[config.mk]
export PLATFORM = asap7
export DESIGN_NAME = row_sequencer
export DESIGN_NICKNAME = d
export VERILOG_FILES = /design/src/rtl/tob_pkg.sv /design/src/rtl/row_seq_stepper.sv /design/src/rtl/row_sequencer.sv
export SDC_FILE = /design/constraint.sdc
export NUM_CORES = 1
export LEC_CHECK = 0
export ABC_AREA = 1
export BUFFER_PORTS_ARGS = -buffer_cell BUFx2_ASAP7_75t_R
export CORE_MARGIN = 1
export CORE_UTILIZATION = 50
export CORNER = TC
export DETAILED_ROUTE_END_ITERATION = 10
export HOLD_SLACK_MARGIN = 5.0
export PLACE_DENSITY = 0.81
export REMOVE_ABC_BUFFERS = 1
export SYNTH_ARGS = -nofsm -noshare
export SYNTH_HDL_FRONTEND = slang
export SYNTH_SLANG_ARGS = --single-unit
[constraint.sdc]
# times in ps, capacitances in fF
create_clock -name clk -period 250 [get_ports clk]
set_input_delay 25 -clock clk [delete_from_list [all_inputs] [get_ports clk]]
set_output_delay 25 -clock clk [all_outputs]
set_load 0.5 [all_outputs]
[src/rtl/tob_pkg.sv]
// Shared definitions for the tower-stacking game: sweep directions,
// row sequencer state encoding and screen geometry.
package tob_pkg;

  localparam logic GO_LEFT  = 1'b0;
  localparam logic GO_RIGHT = 1'b1;

  localparam int SCREEN_WIDTH  = 160;
  localparam int SCREEN_HEIGHT = 120;

  typedef enum logic [1:0] {
    IDLE    = 2'd0,
    MOVE    = 2'd1,
    ADVANCE = 2'd2,
    DONE    = 2'd3
  } row_seq_state_t;

endpackage

[src/rtl/row_seq_stepper.sv]
// Combinational next-X / next-direction for one movement tick.
// ROW_SEQ_BOUNCE_EN selects clamp-and-reverse at the limits; default is wrap-around.
module row_seq_stepper
  import tob_pkg::*;
#(
  parameter int X_MIN  = 0,
  parameter int X_MAX  = 144,
  parameter int X_STEP = 4
) (
  input  logic [7:0] i_x,
  input  logic       i_dir,
  output logic [7:0] o_nextX,
  output logic       o_nextDir
);

  // Nine-bit arithmetic so x+X_STEP cannot wrap through 255 before the limit test.
  logic [8:0] w_sum;
  logic [8:0] w_lowBound;

  assign w_sum      = {1'b0, i_x} + 9'(X_STEP);
  assign w_lowBound = 9'(X_MIN) + 9'(X_STEP);

  always_comb begin
    o_nextX   = i_x;
    o_nextDir = i_dir;
    if (i_dir == GO_RIGHT) begin
      if (w_sum > 9'(X_MAX)) begin
`ifdef ROW_SEQ_BOUNCE_EN
        o_nextX   = 8'(X_MAX);
        o_nextDir = GO_LEFT;
`else
        o_nextX   = 8'(X_MIN);
`endif
      end else begin
        o_nextX = w_sum[7:0];
      end
    end else begin
      if ({1'b0, i_x} < w_lowBound) begin
`ifdef ROW_SEQ_BOUNCE_EN
        o_nextX   = 8'(X_MIN);
        o_nextDir = GO_RIGHT;
`else
        o_nextX   = 8'(X_MAX);
`endif
      end else begin
        o_nextX = i_x - 8'(X_STEP);
      end
    end
  end

endmodule

[src/rtl/row_sequencer.sv]
// Row/position sequencer: row counter, row Y pixel, horizontal sweep and drop capture.
// Limit behaviour of the sweep is selected by ROW_SEQ_BOUNCE_EN (see row_seq_stepper).
module row_sequencer
  import tob_pkg::*;
#(
  parameter int NUM_ROWS   = 7,
  parameter int ROW_PITCH  = 16,
  parameter int Y_BOTTOM   = 104,
  parameter int X_MIN      = 0,
  parameter int X_MAX      = 144,
  parameter int X_STEP     = 4,
  parameter int SERPENTINE = 1
) (
  input  logic       clk,
  input  logic       reset,
  input  logic       start,
  input  logic       step,
  input  logic       drop,
  output logic [7:0] x_pos,
  output logic [6:0] y_pos,
  output logic       direction,
  output logic [4:0] row,
  output logic       active,
  output logic       row_done,
  output logic [7:0] drop_x,
  output logic       top_reached
);

  row_seq_state_t r_state;
  logic [7:0]     r_x;
  logic [6:0]     r_y;
  logic           r_dir;
  logic [4:0]     r_row;
  logic           r_active;
  logic           r_rowDone;
  logic [7:0]     r_dropX;
  logic           r_top;

  logic [7:0]     w_nextX;
  logic           w_nextDir;
  logic [4:0]     w_rowInc;

  assign w_rowInc = r_row + 5'd1;

  function automatic logic [6:0] rowY(input logic [4:0] r);
    logic [11:0] t;
    t = 12'(Y_BOTTOM) - 12'(r) * 12'(ROW_PITCH);
    return t[6:0];
  endfunction

  function automatic logic startLeft(input logic [4:0] r);
    return (SERPENTINE != 0) && r[0];
  endfunction

  row_seq_stepper #(
    .X_MIN (X_MIN),
    .X_MAX (X_MAX),
    .X_STEP(X_STEP)
  ) u_stepper (
    .i_x      (r_x),
    .i_dir    (r_dir),
    .o_nextX  (w_nextX),
    .o_nextDir(w_nextDir)
  );

  // start overrides everything; drop beats a same-cycle step in MOVE.
  always_ff @(posedge clk or posedge reset) begin
    if (reset) begin
      r_state   <= IDLE;
      r_row     <= 5'd0;
      r_x       <= 8'(X_MIN);
      r_y       <= 7'(Y_BOTTOM);
      r_dir     <= GO_RIGHT;
      r_active  <= 1'b0;
      r_rowDone <= 1'b0;
      r_dropX   <= 8'd0;
      r_top     <= 1'b0;
    end else begin
      r_rowDone <= 1'b0;
      if (start) begin
        r_state  <= MOVE;
        r_row    <= 5'd0;
        r_x      <= 8'(X_MIN);
        r_dir    <= GO_RIGHT;
        r_y      <= rowY(5'd0);
        r_active <= 1'b1;
        r_top    <= 1'b0;
        r_dropX  <= 8'd0;
      end else begin
        case (r_state)
          MOVE: begin
            if (drop) begin
              r_dropX   <= r_x;
              r_rowDone <= 1'b1;
              r_active  <= 1'b0;
              r_state   <= ADVANCE;
            end else if (step) begin
              r_x   <= w_nextX;
              r_dir <= w_nextDir;
            end
          end
          ADVANCE: begin
            if (r_row == 5'(NUM_ROWS - 1)) begin
              r_state <= DONE;
              r_top   <= 1'b1;
            end else begin
              r_row    <= w_rowInc;
              r_y      <= rowY(w_rowInc);
              r_x      <= startLeft(w_rowInc) ? 8'(X_MAX) : 8'(X_MIN);
              r_dir    <= startLeft(w_rowInc) ? GO_LEFT : GO_RIGHT;
              r_active <= 1'b1;
              r_state  <= MOVE;
            end
          end
          default: begin
          end
        endcase
      end
    end
  end

  assign x_pos       = r_x;
  assign y_pos       = r_y;
  assign direction   = r_dir;
  assign row         = r_row;
  assign active      = r_active;
  assign row_done    = r_rowDone;
  assign drop_x      = r_dropX;
  assign top_reached = r_top;

endmodule

==> impl_table.tex, run 1 <==
\begin{tabular}{lr}
\hline
Metric & Value \\
\hline
\multicolumn{2}{l}{\textbf{Outcome}} \\
Result of the run & complete, no violations \\
\multicolumn{2}{l}{\textbf{Clock network}} \\
TritonCTS Buffers & 3 \\
Buffer levels on the longest clock path & 2 \\
Clock transition at the register clock pins on the worst setup and hold paths after CTS & 43 ps \\
Number of levels the H-tree was split into & 1 \\
Num Clock Sinks & 26 \\
Clock root cell & BUFx2\_ASAP7\_75t\_R \\
Source-to-sink clock delay at the later pin of the worst-skew pair & 51 ps \\
Clock tree from TritonCTS & built \\
\multicolumn{2}{l}{\textbf{Worst setup path}} \\
CP Launch Type & flop \\
Worst r2r path cells & 8 \\
Largest driver fanout on the critical path & 5 \\
Critical Path Sink Type & flop \\
Req. time, crit path & 283 ps \\
Worst endpoint data arrival time & 279 ps \\
Start of the worst register-to-register path & r\_state[0] \\
Slack of the worst reg-to-reg path & 4 ps \\
Reg-to-reg endpoint & x\_pos[3] \\
Crit Path Category & reg2reg \\
\multicolumn{2}{l}{\textbf{Timing}} \\
Final hold viol count & 0 \\
Skew final & 5.33 ps \\
Relative slew slack & 0.641 \\
Post-Route Setup TNS & 0 ps \\
FMAX & 4.06 GHz \\
Post-route worst hold slack & 9.19 ps \\
Final setup violating endpoints & 0 \\
Final cycle utilization of the critical path & 0.985 \\
Slew of the pin with the lowest slew margin & 115 ps \\
Unrepaired setup endpoints after global routing & true \\
Final period demand of the worst path & 246 ps \\
Count of final max-slew check failures & 0 \\
\multicolumn{2}{l}{\textbf{Yosys}} \\
Syn\_area\_per\_cell & 0.136 um2 \\
Portion of synthesized cell area occupied by the leading cell type & 0.424 \\
Synth Warn \# & 1 \\
Number of different library cells in the post-synthesis netlist & 28 \\
Cell types with the largest area share after synthesis & DFFASRHQNx1\_ASAP7\_75t\_R 42\%, AOI21x1\_ASAP7\_75t\_R 6.0\%, OAI21x1\_ASAP7\_75t\_R 6.0\%, INVx1\_ASAP7\_75t\_R 5.6\%, NOR2x1\_ASAP7\_75t\_R 5.6\% \\
Syn Std Cell Area & 23.2 um2 \\
Post-synthesis instance total & 171 \\
Sequential share of the synthesized area & 0.424 \\
Yosys top cell by area & DFFASRHQNx1\_ASAP7\_75t\_R \\
Synthesis-stage register bit count & 26 \\
\multicolumn{2}{l}{\textbf{Run}} \\
Number of max-cap violations & 0 \\
\multicolumn{2}{l}{\textbf{Global routing}} \\
Largest net degree at the start of global routing & 16 \\
First-pass GRT wire length & 681 um \\
Overall overflow remaining after global route & 0 \\
Global router's overall resource usage & 0.0675 \\
Vias in the first global route & 1536 \\
\multicolumn{2}{l}{\textbf{Floorplanning}} \\
Chip height & 8.82 um \\
Die boundary width & 8.82 um \\
Area of the core & 43.7 um2 \\
Full die area & 77.7 um2 \\
Num rows & 24 \\
Starting density of the core & 0.531 \\
I/O pins & 37 \\
\multicolumn{2}{l}{\textbf{Power}} \\
Worst vdd ir & 2560 uV \\
Pleak & 0.0210 uW \\
Overall power of the completed layout & 326 uW \\
Power density cells & 11300 mW/mm2 \\
\multicolumn{2}{l}{\textbf{Detailed routing}} \\
Via density & 5.67 \\
Detailed router's first-iteration violation count & 23 \\
Via total after detailed routing & 1621 \\
Wirelength per Cell & 1.47 um \\
Detail Route Antenna Nets & 0 \\
Number of remaining DRC errors & 0 \\
DRT Pass-1 Iters & 3 \\
Total wire length after detailed routing & 420 um \\
\multicolumn{2}{l}{\textbf{Layout}} \\
Filler Cells Inserted & 255 \\
Share of cells above drive strength 1 & 0.332 \\
Final Net Count & 245 \\
Antenna Diode Count & 0 \\
Sequential cell area & 9.86 um2 \\
Commonest cells after routing, fill and taps aside & 36 x BUFx2\_ASAP7\_75t\_R, 30 x INVx1\_ASAP7\_75t\_R, 27 x TIEHIx1\_ASAP7\_75t\_R \\
Area occupied by multi-input gates & 10.6 um2 \\
Most common cell after layout, fill and taps aside & BUFx2\_ASAP7\_75t\_R \\
Layout Area Growth over Synthesis & 24.5\% \\
Post-route design area & 28.9 um2 \\
\multicolumn{2}{l}{\textbf{Placed design}} \\
Placed standard-cell area & 28.3 um2 \\
Gpl congestion & 0.494 \\
Port buffer count & 30 \\
Detailed Place HPWL & 336 um \\
\multicolumn{2}{l}{\textbf{Worst hold path}} \\
Worst hold-check path type & in2async \\
\hline
\end{tabular}
[power breakdown]
group	internal [uW]	total, uW	switching [uW]
logic	72.0	162	89.6
clock network	12.6	48.2	35.6
registers	102	116	14.7
[cell usage after synthesis (all sizes together)]
cell	count
AO31	1
NAND2	6
XOR2	6
NOR2	18
AOI21	12
OAI21	12
NAND3	4
DFFASRHQN	26
AO21	7
BUF	13
TIEHI	1
INV	37
AO22	7
TIELO	1
AND3	3
OA21	4
AND2	5
OAI22	2
NOR3	1
AND4	1
AND5	1
OR3	3
[through the flow]
step                 util  setup slack, ps  instances
global route        0.661            -4.90        286
global placement    0.647             6.89        279
finish              0.661             3.87        286
detailed placement  0.647             2.59        279
floorplan               -            -1.96        188
CTS                 0.657             1.03        285
[cell type report]
type / instances / share of cell area
clock buffers: 3 / 0.00756
inverters: 37 / 0.0620
multi-input cells: 93 / 0.367
flip-flops and latches: 26 / 0.341
well taps: 48 / 0.0484
tie cells: 32 / 0.0484
repair buffers: 47 / 0.126
[cell families after synthesis]
| kind of cell | Yosys count | synth area share |
|---|---|---|
| flip-flops | 26 | 0.424 |
| XOR/XNOR | 6 | 0.0414 |
| buffers and inverters | 50 | 0.120 |
| AND/OR/NAND/NOR | 42 | 0.184 |
| other | 2 | 0.00376 |
| AO/OA/AOI/OAI | 45 | 0.227 |
[timing repair]
item,CTS,global route
resized for setup,0,2
setup buffers,0,1
endpoints found under the hold margin,11,0
endpoints found under the setup margin,0,6
hold buffers,3,0
[how the worst max path moves through the flow]
stage / from / end / slack, ps / cells after the start
finish: r_state[0] / x_pos[3] / 4 / 8
floorplan: r_state[0] / x_pos[3] / -2 / 8
global route: r_state[0] / x_pos[2] / -5 / 8
CTS: r_state[0] / x_pos[3] / 1 / 8
global placement: r_state[0] / x_pos[2] / 7 / 8
detailed placement: r_state[0] / x_pos[3] / 3 / 8
[per-layer routing]
layer	routed length, um	up-vias	global-route usage
M1	-	634	-
M2	158	872	0.154
M3	199	93	0.128
M4	40	22	0.0176
M5	22	0	0.0312
M6	0	0	0
M7	0	-	0
[state kept, by name, indices dropped and copies added, names as in the netlist]
signal	cells
direction	1
drop_x	7
active	1
y_pos	2
row_done	1
r_state	2
x_pos	6
top_reached	1
row	5
[worst max-delay path: stages (launching register included)]
cell                     delay [ps]
DFFASRHQNx1_ASAP7_75t_R          77
INVx3_ASAP7_75t_R                18
NOR2x2_ASAP7_75t_R               21
NOR2x2_ASAP7_75t_R               18
OA21x2_ASAP7_75t_R               25
AOI21x1_ASAP7_75t_R              18
INVx3_ASAP7_75t_R                22
NOR2x2_ASAP7_75t_R               15
OAI22x1_ASAP7_75t_R              14
(Power assumes the default switching activity.)
==> run 2: changes to the inputs <==
--- a/config.mk
+++ b/config.mk
@@ -8,12 +8,13 @@
 export ABC_AREA = 1
 export BUFFER_PORTS_ARGS = -buffer_cell BUFx2_ASAP7_75t_R
 export CORE_MARGIN = 1
-export CORE_UTILIZATION = 50
+export CORE_UTILIZATION = 53
 export CORNER = TC
 export DETAILED_ROUTE_END_ITERATION = 10
 export HOLD_SLACK_MARGIN = 5.0
 export PLACE_DENSITY = 0.81
 export REMOVE_ABC_BUFFERS = 1
+export SLEW_MARGIN = 10
 export SYNTH_ARGS = -nofsm -noshare
 export SYNTH_HDL_FRONTEND = slang
 export SYNTH_SLANG_ARGS = --single-unit
==> constraint.sdc (replaced) <==
# times in ps, capacitances in fF
create_clock -name clk -period 248 [get_ports clk]
set_input_delay 24.8 -clock clk [delete_from_list [all_inputs] [get_ports clk]]
set_output_delay 24.8 -clock clk [all_outputs]
set_load 0.5 [all_outputs]
==> run 2 against run 1 <==
Compared with the run above: combinational power up 3%; sequential cell count unchanged; sequential share of layout area down 0.56 points; global-route usage up 0.32 points; final cell count up 1.7%; register-to-register slack about the same; sequential power about the same; count of clock-buffer cells in the layout up 1; hold slack better by 2.3 ps; via count up 5.6%; highest routed layer unchanged.
==> impl_table.tex, run 2 (synthesis results as in run 1) <==
\begin{tabular}{lr}
\hline
Metric & Value \\
\hline
\multicolumn{2}{l}{\textbf{Outcome}} \\
Result of the run & complete, no violations \\
\multicolumn{2}{l}{\textbf{Clock network}} \\
Clock tree from TritonCTS & built \\
Source-to-sink clock delay at the later pin of the worst-skew pair & 51 ps (about the same) \\
Num Clock Sinks & 26 (unchanged) \\
TritonCTS Buffers & 3 (unchanged) \\
Clock root cell & BUFx2\_ASAP7\_75t\_R \\
Number of levels the H-tree was split into & 1 (unchanged) \\
Buffer levels on the longest clock path & 2 (unchanged) \\
Clock transition at the register clock pins on the worst setup and hold paths after CTS & 43 ps (about the same) \\
\multicolumn{2}{l}{\textbf{Timing}} \\
Final cycle utilization of the critical path & 0.989 (+0.00467) \\
Count of final max-slew check failures & 0 (unchanged) \\
Slew of the pin with the lowest slew margin & 130 ps (+15.2 ps) \\
FMAX & 4.08 GHz (+0.33\%) \\
Final hold viol count & 0 (unchanged) \\
Skew final & 4.37 ps (-0.963 ps) \\
Post-Route Setup TNS & 0 ps (unchanged) \\
Final setup violating endpoints & 0 (unchanged) \\
Final period demand of the worst path & 245 ps (-0.811 ps) \\
Relative slew slack & 0.594 (-0.0474) \\
Unrepaired setup endpoints after global routing & true \\
\multicolumn{2}{l}{\textbf{Detailed routing}} \\
Detail Route Antenna Nets & 0 (unchanged) \\
Via density & 5.88 (+3.8\%) \\
Via total after detailed routing & 1712 (+5.6\%) \\
Total wire length after detailed routing & 424 um (+0.95\%) \\
DRT Pass-1 Iters & 2 (-1) \\
Wirelength per Cell & 1.46 um (-0.78\%) \\
Detailed router's first-iteration violation count & 44 (+91\%) \\
Number of remaining DRC errors & 0 (unchanged) \\
\multicolumn{2}{l}{\textbf{Floorplanning}} \\
Num rows & 24 (unchanged) \\
Chip height & 8.62 um (-2.2\%) \\
Starting density of the core & 0.544 (+0.0131) \\
Die boundary width & 8.62 um (-2.2\%) \\
Full die area & 74.3 um2 (-4.4\%) \\
Area of the core & 42.7 um2 (-2.4\%) \\
I/O pins & 37 (unchanged) \\
\multicolumn{2}{l}{\textbf{Layout}} \\
Antenna Diode Count & 0 (unchanged) \\
Commonest cells after routing, fill and taps aside & 35 x BUFx2\_ASAP7\_75t\_R, 30 x INVx1\_ASAP7\_75t\_R, 27 x TIEHIx1\_ASAP7\_75t\_R \\
Layout Area Growth over Synthesis & 26.5\% \\
Share of cells above drive strength 1 & 0.346 (+0.0137) \\
Number of flip-flops under the largest register name & 7 (unchanged) \\
Most common cell after layout, fill and taps aside & BUFx2\_ASAP7\_75t\_R \\
Final Net Count & 249 (+1.6\%) \\
Post-route design area & 29.4 um2 (+1.7\%) \\
Post-layout utilization of the core & 0.689 (+0.0275) \\
Final non-filler cell total & 291 (+1.7\%) \\
\multicolumn{2}{l}{\textbf{Worst setup path}} \\
Crit Path Category & reg2reg \\
Critical Path Sink Type & flop \\
Worst r2r path cells & 8 (unchanged) \\
Req. time, crit path & 280 ps (-2 ps) \\
Worst endpoint data arrival time & 278 ps (about the same) \\
Largest driver fanout on the critical path & 5 (unchanged) \\
CP Launch Type & flop \\
\multicolumn{2}{l}{\textbf{Placed design}} \\
Placed standard-cell area & 28.5 um2 (+0.93\%) \\
Detailed Place HPWL & 344 um (+2.2\%) \\
Port buffer count & 30 (unchanged) \\
Placed Cells & 282 (+1.1\%) \\
Gpl congestion & 0.500 (+1.2\%) \\
\multicolumn{2}{l}{\textbf{Global routing}} \\
Overall overflow remaining after global route & 0 (unchanged) \\
Global router's overall resource usage & 0.0707 (+0.00316) \\
First-pass GRT wire length & 686 um (+0.73\%) \\
Vias in the first global route & 1550 (+0.91\%) \\
Largest net degree at the start of global routing & 15 (-1) \\
\multicolumn{2}{l}{\textbf{Power}} \\
Worst vdd ir & 2850 uV (+11\%) \\
Power density cells & 11800 mW/mm2 (+4.4\%) \\
Overall power of the completed layout & 346 uW (+6.1\%) \\
Pleak & 0.0218 uW (+3.6\%) \\
\multicolumn{2}{l}{\textbf{Worst hold path}} \\
Worst hold-check path type & in2reg \\
Instance count along the most critical hold path & 3 \\
\multicolumn{2}{l}{\textbf{Run}} \\
Number of max-cap violations & 0 (unchanged) \\
\hline
\end{tabular}
run 2: per-stage QoR:
stage	worst slack [ps]	hold slack, ps
2_1_floorplan	-3.96	21.8
3_3_place_gp	8.54	57.3
3_5_place_dp	5.31	57.6
4_1_cts	0.811	8.58
5_1_grt	-6.30	11.1
6_report	2.68	11.5
run 2: what timing repair did:
action	4_1_cts	5_1_grt
hold buffers	2	0
hold endpoints to repair	11	0
gates resized for setup	0	1
setup buffers	0	3
endpoints found under the setup margin	0	5
run 2: path summary, 6_finish.rpt:
kind,start,end,slack [ps]
min reg2reg,active,active,59
max in group asynchronous,reset,drop_x[5],152
min,start,row[4],11
max,r_state[0],x_pos[3],3
max reg2reg,r_state[0],x_pos[3],3
min in group asynchronous,reset,r_state[1],13
run 2: final cells by class:
class                           instances  area [um2]
Timing Repair Buffer                   51        3.99
Multi-Input combinational cell         93        10.6
Inverter                               37        1.79
Clock buffer                            4       0.394
Fill cell                             252        13.3
Tap cell                               48        1.40
Tie cell                               32        1.40
Sequential cell                        26        9.86
run 2: critical path, cell delays in order (launching register included):
cell and delay, ps:
DFFASRHQNx1_ASAP7_75t_R 77, INVx3_ASAP7_75t_R 18, NOR2x2_ASAP7_75t_R 21, NOR2x2_ASAP7_75t_R 17, OA21x2_ASAP7_75t_R 25, AOI21x1_ASAP7_75t_R 17, INVx3_ASAP7_75t_R 22, NOR2x2_ASAP7_75t_R 15
OAI22x1_ASAP7_75t_R 14
run 2: power by group:
part / switching, uW / internal (uW)
clock: 37.0 / 26.1
sequential: 13.7 / 102
combinational: 91.8 / 75.0
run 2: layer usage:
layer | track usage | wire length (um) | vias up
M6 | 0 | 0 | 0
M2 | 0.162 | 155 | 930
M7 | 0 | 0 | -
M1 | - | - | 643
M3 | 0.137 | 204 | 117
M4 | 0.0234 | 47 | 22
M5 | 0.0228 | 16 | 0
==> run 3: changes to the inputs <==
--- a/config.mk
+++ b/config.mk
@@ -12,7 +12,7 @@
 export CORNER = TC
 export DETAILED_ROUTE_END_ITERATION = 10
 export HOLD_SLACK_MARGIN = 5.0
-export PLACE_DENSITY = 0.81
+export PLACE_DENSITY = 0.89
 export REMOVE_ABC_BUFFERS = 1
 export SLEW_MARGIN = 10
 export SYNTH_ARGS = -nofsm -noshare
==> run 3 against run 2 <==
Compared with the run above: the flow now finishes with violations (negative setup slack); wire length rose by 0.47%; highest routed layer unchanged; sequential cell count unchanged; hold slack got worse by 2.8 ps; global-route usage grew 0.056 points; final area rose by 0.69%.
==> impl_table.tex, run 3 (synthesis results as in run 1) <==
\begin{tabular}{lr}
\hline
Metric & Value \\
\hline
\multicolumn{2}{l}{\textbf{Worst setup path}} \\
Crit Path Category & reg2reg \\
Highest cell delay on the worst timing path & 77 ps (about the same) \\
Slack of the worst reg-to-reg path & -0.4 ps (-3 ps) \\
Crit path buf inv count & 2 (unchanged) \\
Largest driver fanout on the critical path & 5 (unchanged) \\
Worst r2r path cells & 8 (unchanged) \\
Crit-path cells & INVx3, NOR2x2, NOR2x2, OA21x2, AOI21x1, INVx3, NOR2x2, OAI22x1 \\
Standard cell with the maximum stage delay on the critical path & DFFASRHQNx1\_ASAP7\_75t\_R \\
Req. time, crit path & 281 ps (about the same) \\
Reg-to-reg endpoint & x\_pos[2] \\
Critical Path Sink Type & flop \\
Crit path max-delay family & flip-flops \\
CP Launch Type & flop \\
Cell with the most instances on the worst path & NOR2x2\_ASAP7\_75t\_R \\
Start of the worst register-to-register path & r\_state[0] \\
Worst endpoint data arrival time & 281 ps (+4 ps) \\
\multicolumn{2}{l}{\textbf{Detailed routing}} \\
Routed M4 length & 42 um (-11\%) \\
Via total after detailed routing & 1683 (-1.7\%) \\
Wire length on M3 & 211 um (+3.4\%) \\
Total routed wire length on the M2 layer & 160 um (+3.2\%) \\
DRT Pass-1 Iters & 2 (unchanged) \\
Detail Route Antenna Nets & 0 (unchanged) \\
Via density & 5.74 (-2.4\%) \\
Wirelength per Cell & 1.45 um (-0.21\%) \\
Detailed router's first-iteration violation count & 21 (-52\%) \\
Total wire length after detailed routing & 426 um (+0.47\%) \\
Number of remaining DRC errors & 0 (unchanged) \\
\multicolumn{2}{l}{\textbf{Power}} \\
Switching part of the total & 0.427 (+0.0148) \\
Power density cells & 11600 mW/mm2 (-1.8\%) \\
Worst vdd ir & 3100 uV (+8.8\%) \\
Proportion of power drawn by combinational gates & 0.499 (+0.017) \\
Pleak & 0.0220 uW (+1.1\%) \\
Design internal power & 196 uW (-3.6\%) \\
Flop pwr share & 0.344 (+0.009) \\
Net load switching power & 146 uW (+2.5\%) \\
Clock share of power & 0.157 (-0.025) \\
\multicolumn{2}{l}{\textbf{Placed design}} \\
Gpl congestion & 0.516 (+3.1\%) \\
Port buffer count & 30 (unchanged) \\
Detailed Place HPWL & 339 um (-1.4\%) \\
\multicolumn{2}{l}{\textbf{Outcome}} \\
Result of the run & complete, but fails checks \\
Violations in the final reports & negative setup slack \\
\multicolumn{2}{l}{\textbf{Clock network}} \\
Source-to-sink clock delay at the later pin of the worst-skew pair & 52 ps (+2 ps) \\
Clock root cell & BUFx2\_ASAP7\_75t\_R \\
Clock tree from TritonCTS & built \\
Num Clock Sinks & 26 (unchanged) \\
Number of levels the H-tree was split into & 1 (unchanged) \\
TritonCTS Buffers & 3 (unchanged) \\
Buffer levels on the longest clock path & 2 (unchanged) \\
Clock transition at the register clock pins on the worst setup and hold paths after CTS & 48 ps (+4 ps) \\
\multicolumn{2}{l}{\textbf{Global routing}} \\
Overall overflow remaining after global route & 0 (unchanged) \\
First-pass GRT wire length & 705 um (+2.8\%) \\
Largest net degree at the start of global routing & 16 (+1) \\
Global router's overall resource usage & 0.0712 (+0.000558) \\
Vias in the first global route & 1610 (+3.9\%) \\
\multicolumn{2}{l}{\textbf{Layout}} \\
Commonest cells after routing, fill and taps aside & 36 x BUFx2\_ASAP7\_75t\_R, 29 x INVx1\_ASAP7\_75t\_R, 27 x TIEHIx1\_ASAP7\_75t\_R \\
Number of flip-flops under the largest register name & 7 (unchanged) \\
Layout Area Growth over Synthesis & 27.4\% \\
Final Net Count & 251 (+0.80\%) \\
Antenna Diode Count & 0 (unchanged) \\
Filler Cells Inserted & 230 (-8.7\%) \\
Share of cells above drive strength 1 & 0.355 (+0.00942) \\
Most common cell after layout, fill and taps aside & BUFx2\_ASAP7\_75t\_R \\
Post-layout utilization of the core & 0.694 (+0.00478) \\
\multicolumn{2}{l}{\textbf{Timing}} \\
Slew of the pin with the lowest slew margin & 125 ps (-4.97 ps) \\
Final hold viol count & 0 (unchanged) \\
Count of final max-slew check failures & 0 (unchanged) \\
Final cycle utilization of the critical path & 1.00 (+0.0122) \\
Post-route worst hold slack & 8.71 ps (-2.76 ps) \\
FMAX & 4.03 GHz (-1.2\%) \\
Final period demand of the worst path & 248 ps (+3.03 ps) \\
Setup WS post-layout & -0.358 ps (-3.03 ps) \\
Unrepaired setup endpoints after global routing & true \\
Post-Route Setup TNS & -0.358 ps (-0.358 ps) \\
Skew final & 6.21 ps (+1.84 ps) \\
Relative slew slack & 0.610 (+0.0155) \\
Final setup violating endpoints & 1 (+1) \\
\multicolumn{2}{l}{\textbf{Floorplanning}} \\
Chip height & 8.62 um (unchanged) \\
Num rows & 24 (unchanged) \\
I/O pins & 37 (unchanged) \\
Full die area & 74.3 um2 (unchanged) \\
Die boundary width & 8.62 um (unchanged) \\
Starting density of the core & 0.544 (unchanged) \\
Area of the core & 42.7 um2 (unchanged) \\
\multicolumn{2}{l}{\textbf{Worst hold path}} \\
Worst hold-check path type & in2async \\
\multicolumn{2}{l}{\textbf{Run}} \\
Number of max-cap violations & 0 (unchanged) \\
\hline
\end{tabular}
## run 3: how the worst max path moves through the flow
stage,from,to,cells past startpoint,slack [ps]
2_1_floorplan,r_state[0],x_pos[3],8,-4
3_3_place_gp,r_state[0],x_pos[3],8,6
3_5_place_dp,r_state[0],x_pos[2],8,0.8
4_1_cts,r_state[0],x_pos[2],8,1
5_1_grt,r_state[0],x_pos[2],8,-8
6_report,r_state[0],x_pos[2],8,-0.4
## run 3: layout make-up
cell class	instances	area [um2]	area share
inverters	37	1.81	0.0611
well taps	48	1.40	0.0473
flip-flops and latches	26	9.86	0.333
multi-input cells	93	10.6	0.359
repair buffers	53	4.21	0.142
tie cells	32	1.40	0.0473
clock inverters	1	0.0729	0.00246
clock buffers	3	0.219	0.00739
## run 3: power by group through the flow
stage                     sequential (uW)  clock, uW  combinational (uW)
after global routing                  119       57.0                 180
after floorplan                       122          0                 116
after detailed placement              120          0                 163
after CTS                             117       54.2                 166
final                                 118       53.6                 171
after global placement                120          0                 162
## run 3: worst register-to-register path: stages (launching register included)
cell and delay (ps):
DFFASRHQNx1_ASAP7_75t_R 77, INVx3_ASAP7_75t_R 18, NOR2x2_ASAP7_75t_R 20, NOR2x2_ASAP7_75t_R 18, OA21x2_ASAP7_75t_R 26, AOI21x1_ASAP7_75t_R 18, INVx3_ASAP7_75t_R 23, NOR2x2_ASAP7_75t_R 16
OAI22x1_ASAP7_75t_R 15
## run 3: what timing repair did
item / 4_1_cts / 5_1_grt
pin swaps: 1 / 4
setup buffers: 2 / 4
cloned: 0 / 0
hold buffers: 3 / 0
hold endpoints to repair: 13 / 0
gates resized for setup: 0 / 2
endpoints found under the setup margin: 1 / 7
## run 3: metal layers
metal,global-route usage,share of wire,vias up
M7,0,0,-
M6,0,0,0
M5,0.0205,0.028,0
M4,0.0218,0.099,16
M3,0.146,0.50,104
M2,0.157,0.38,917
M1,-,-,646
## run 3: per-stage QoR
stage	power (uW)	instances	setup WS [ps]	cell area (um2)
after global routing	355	293	-7.69	29.6
after floorplan	239	188	-3.96	23.6
after detailed placement	283	280	0.796	28.4
final	342	293	-0.358	29.6
after global placement	282	280	5.99	28.4
after CTS	337	289	1.27	29.1
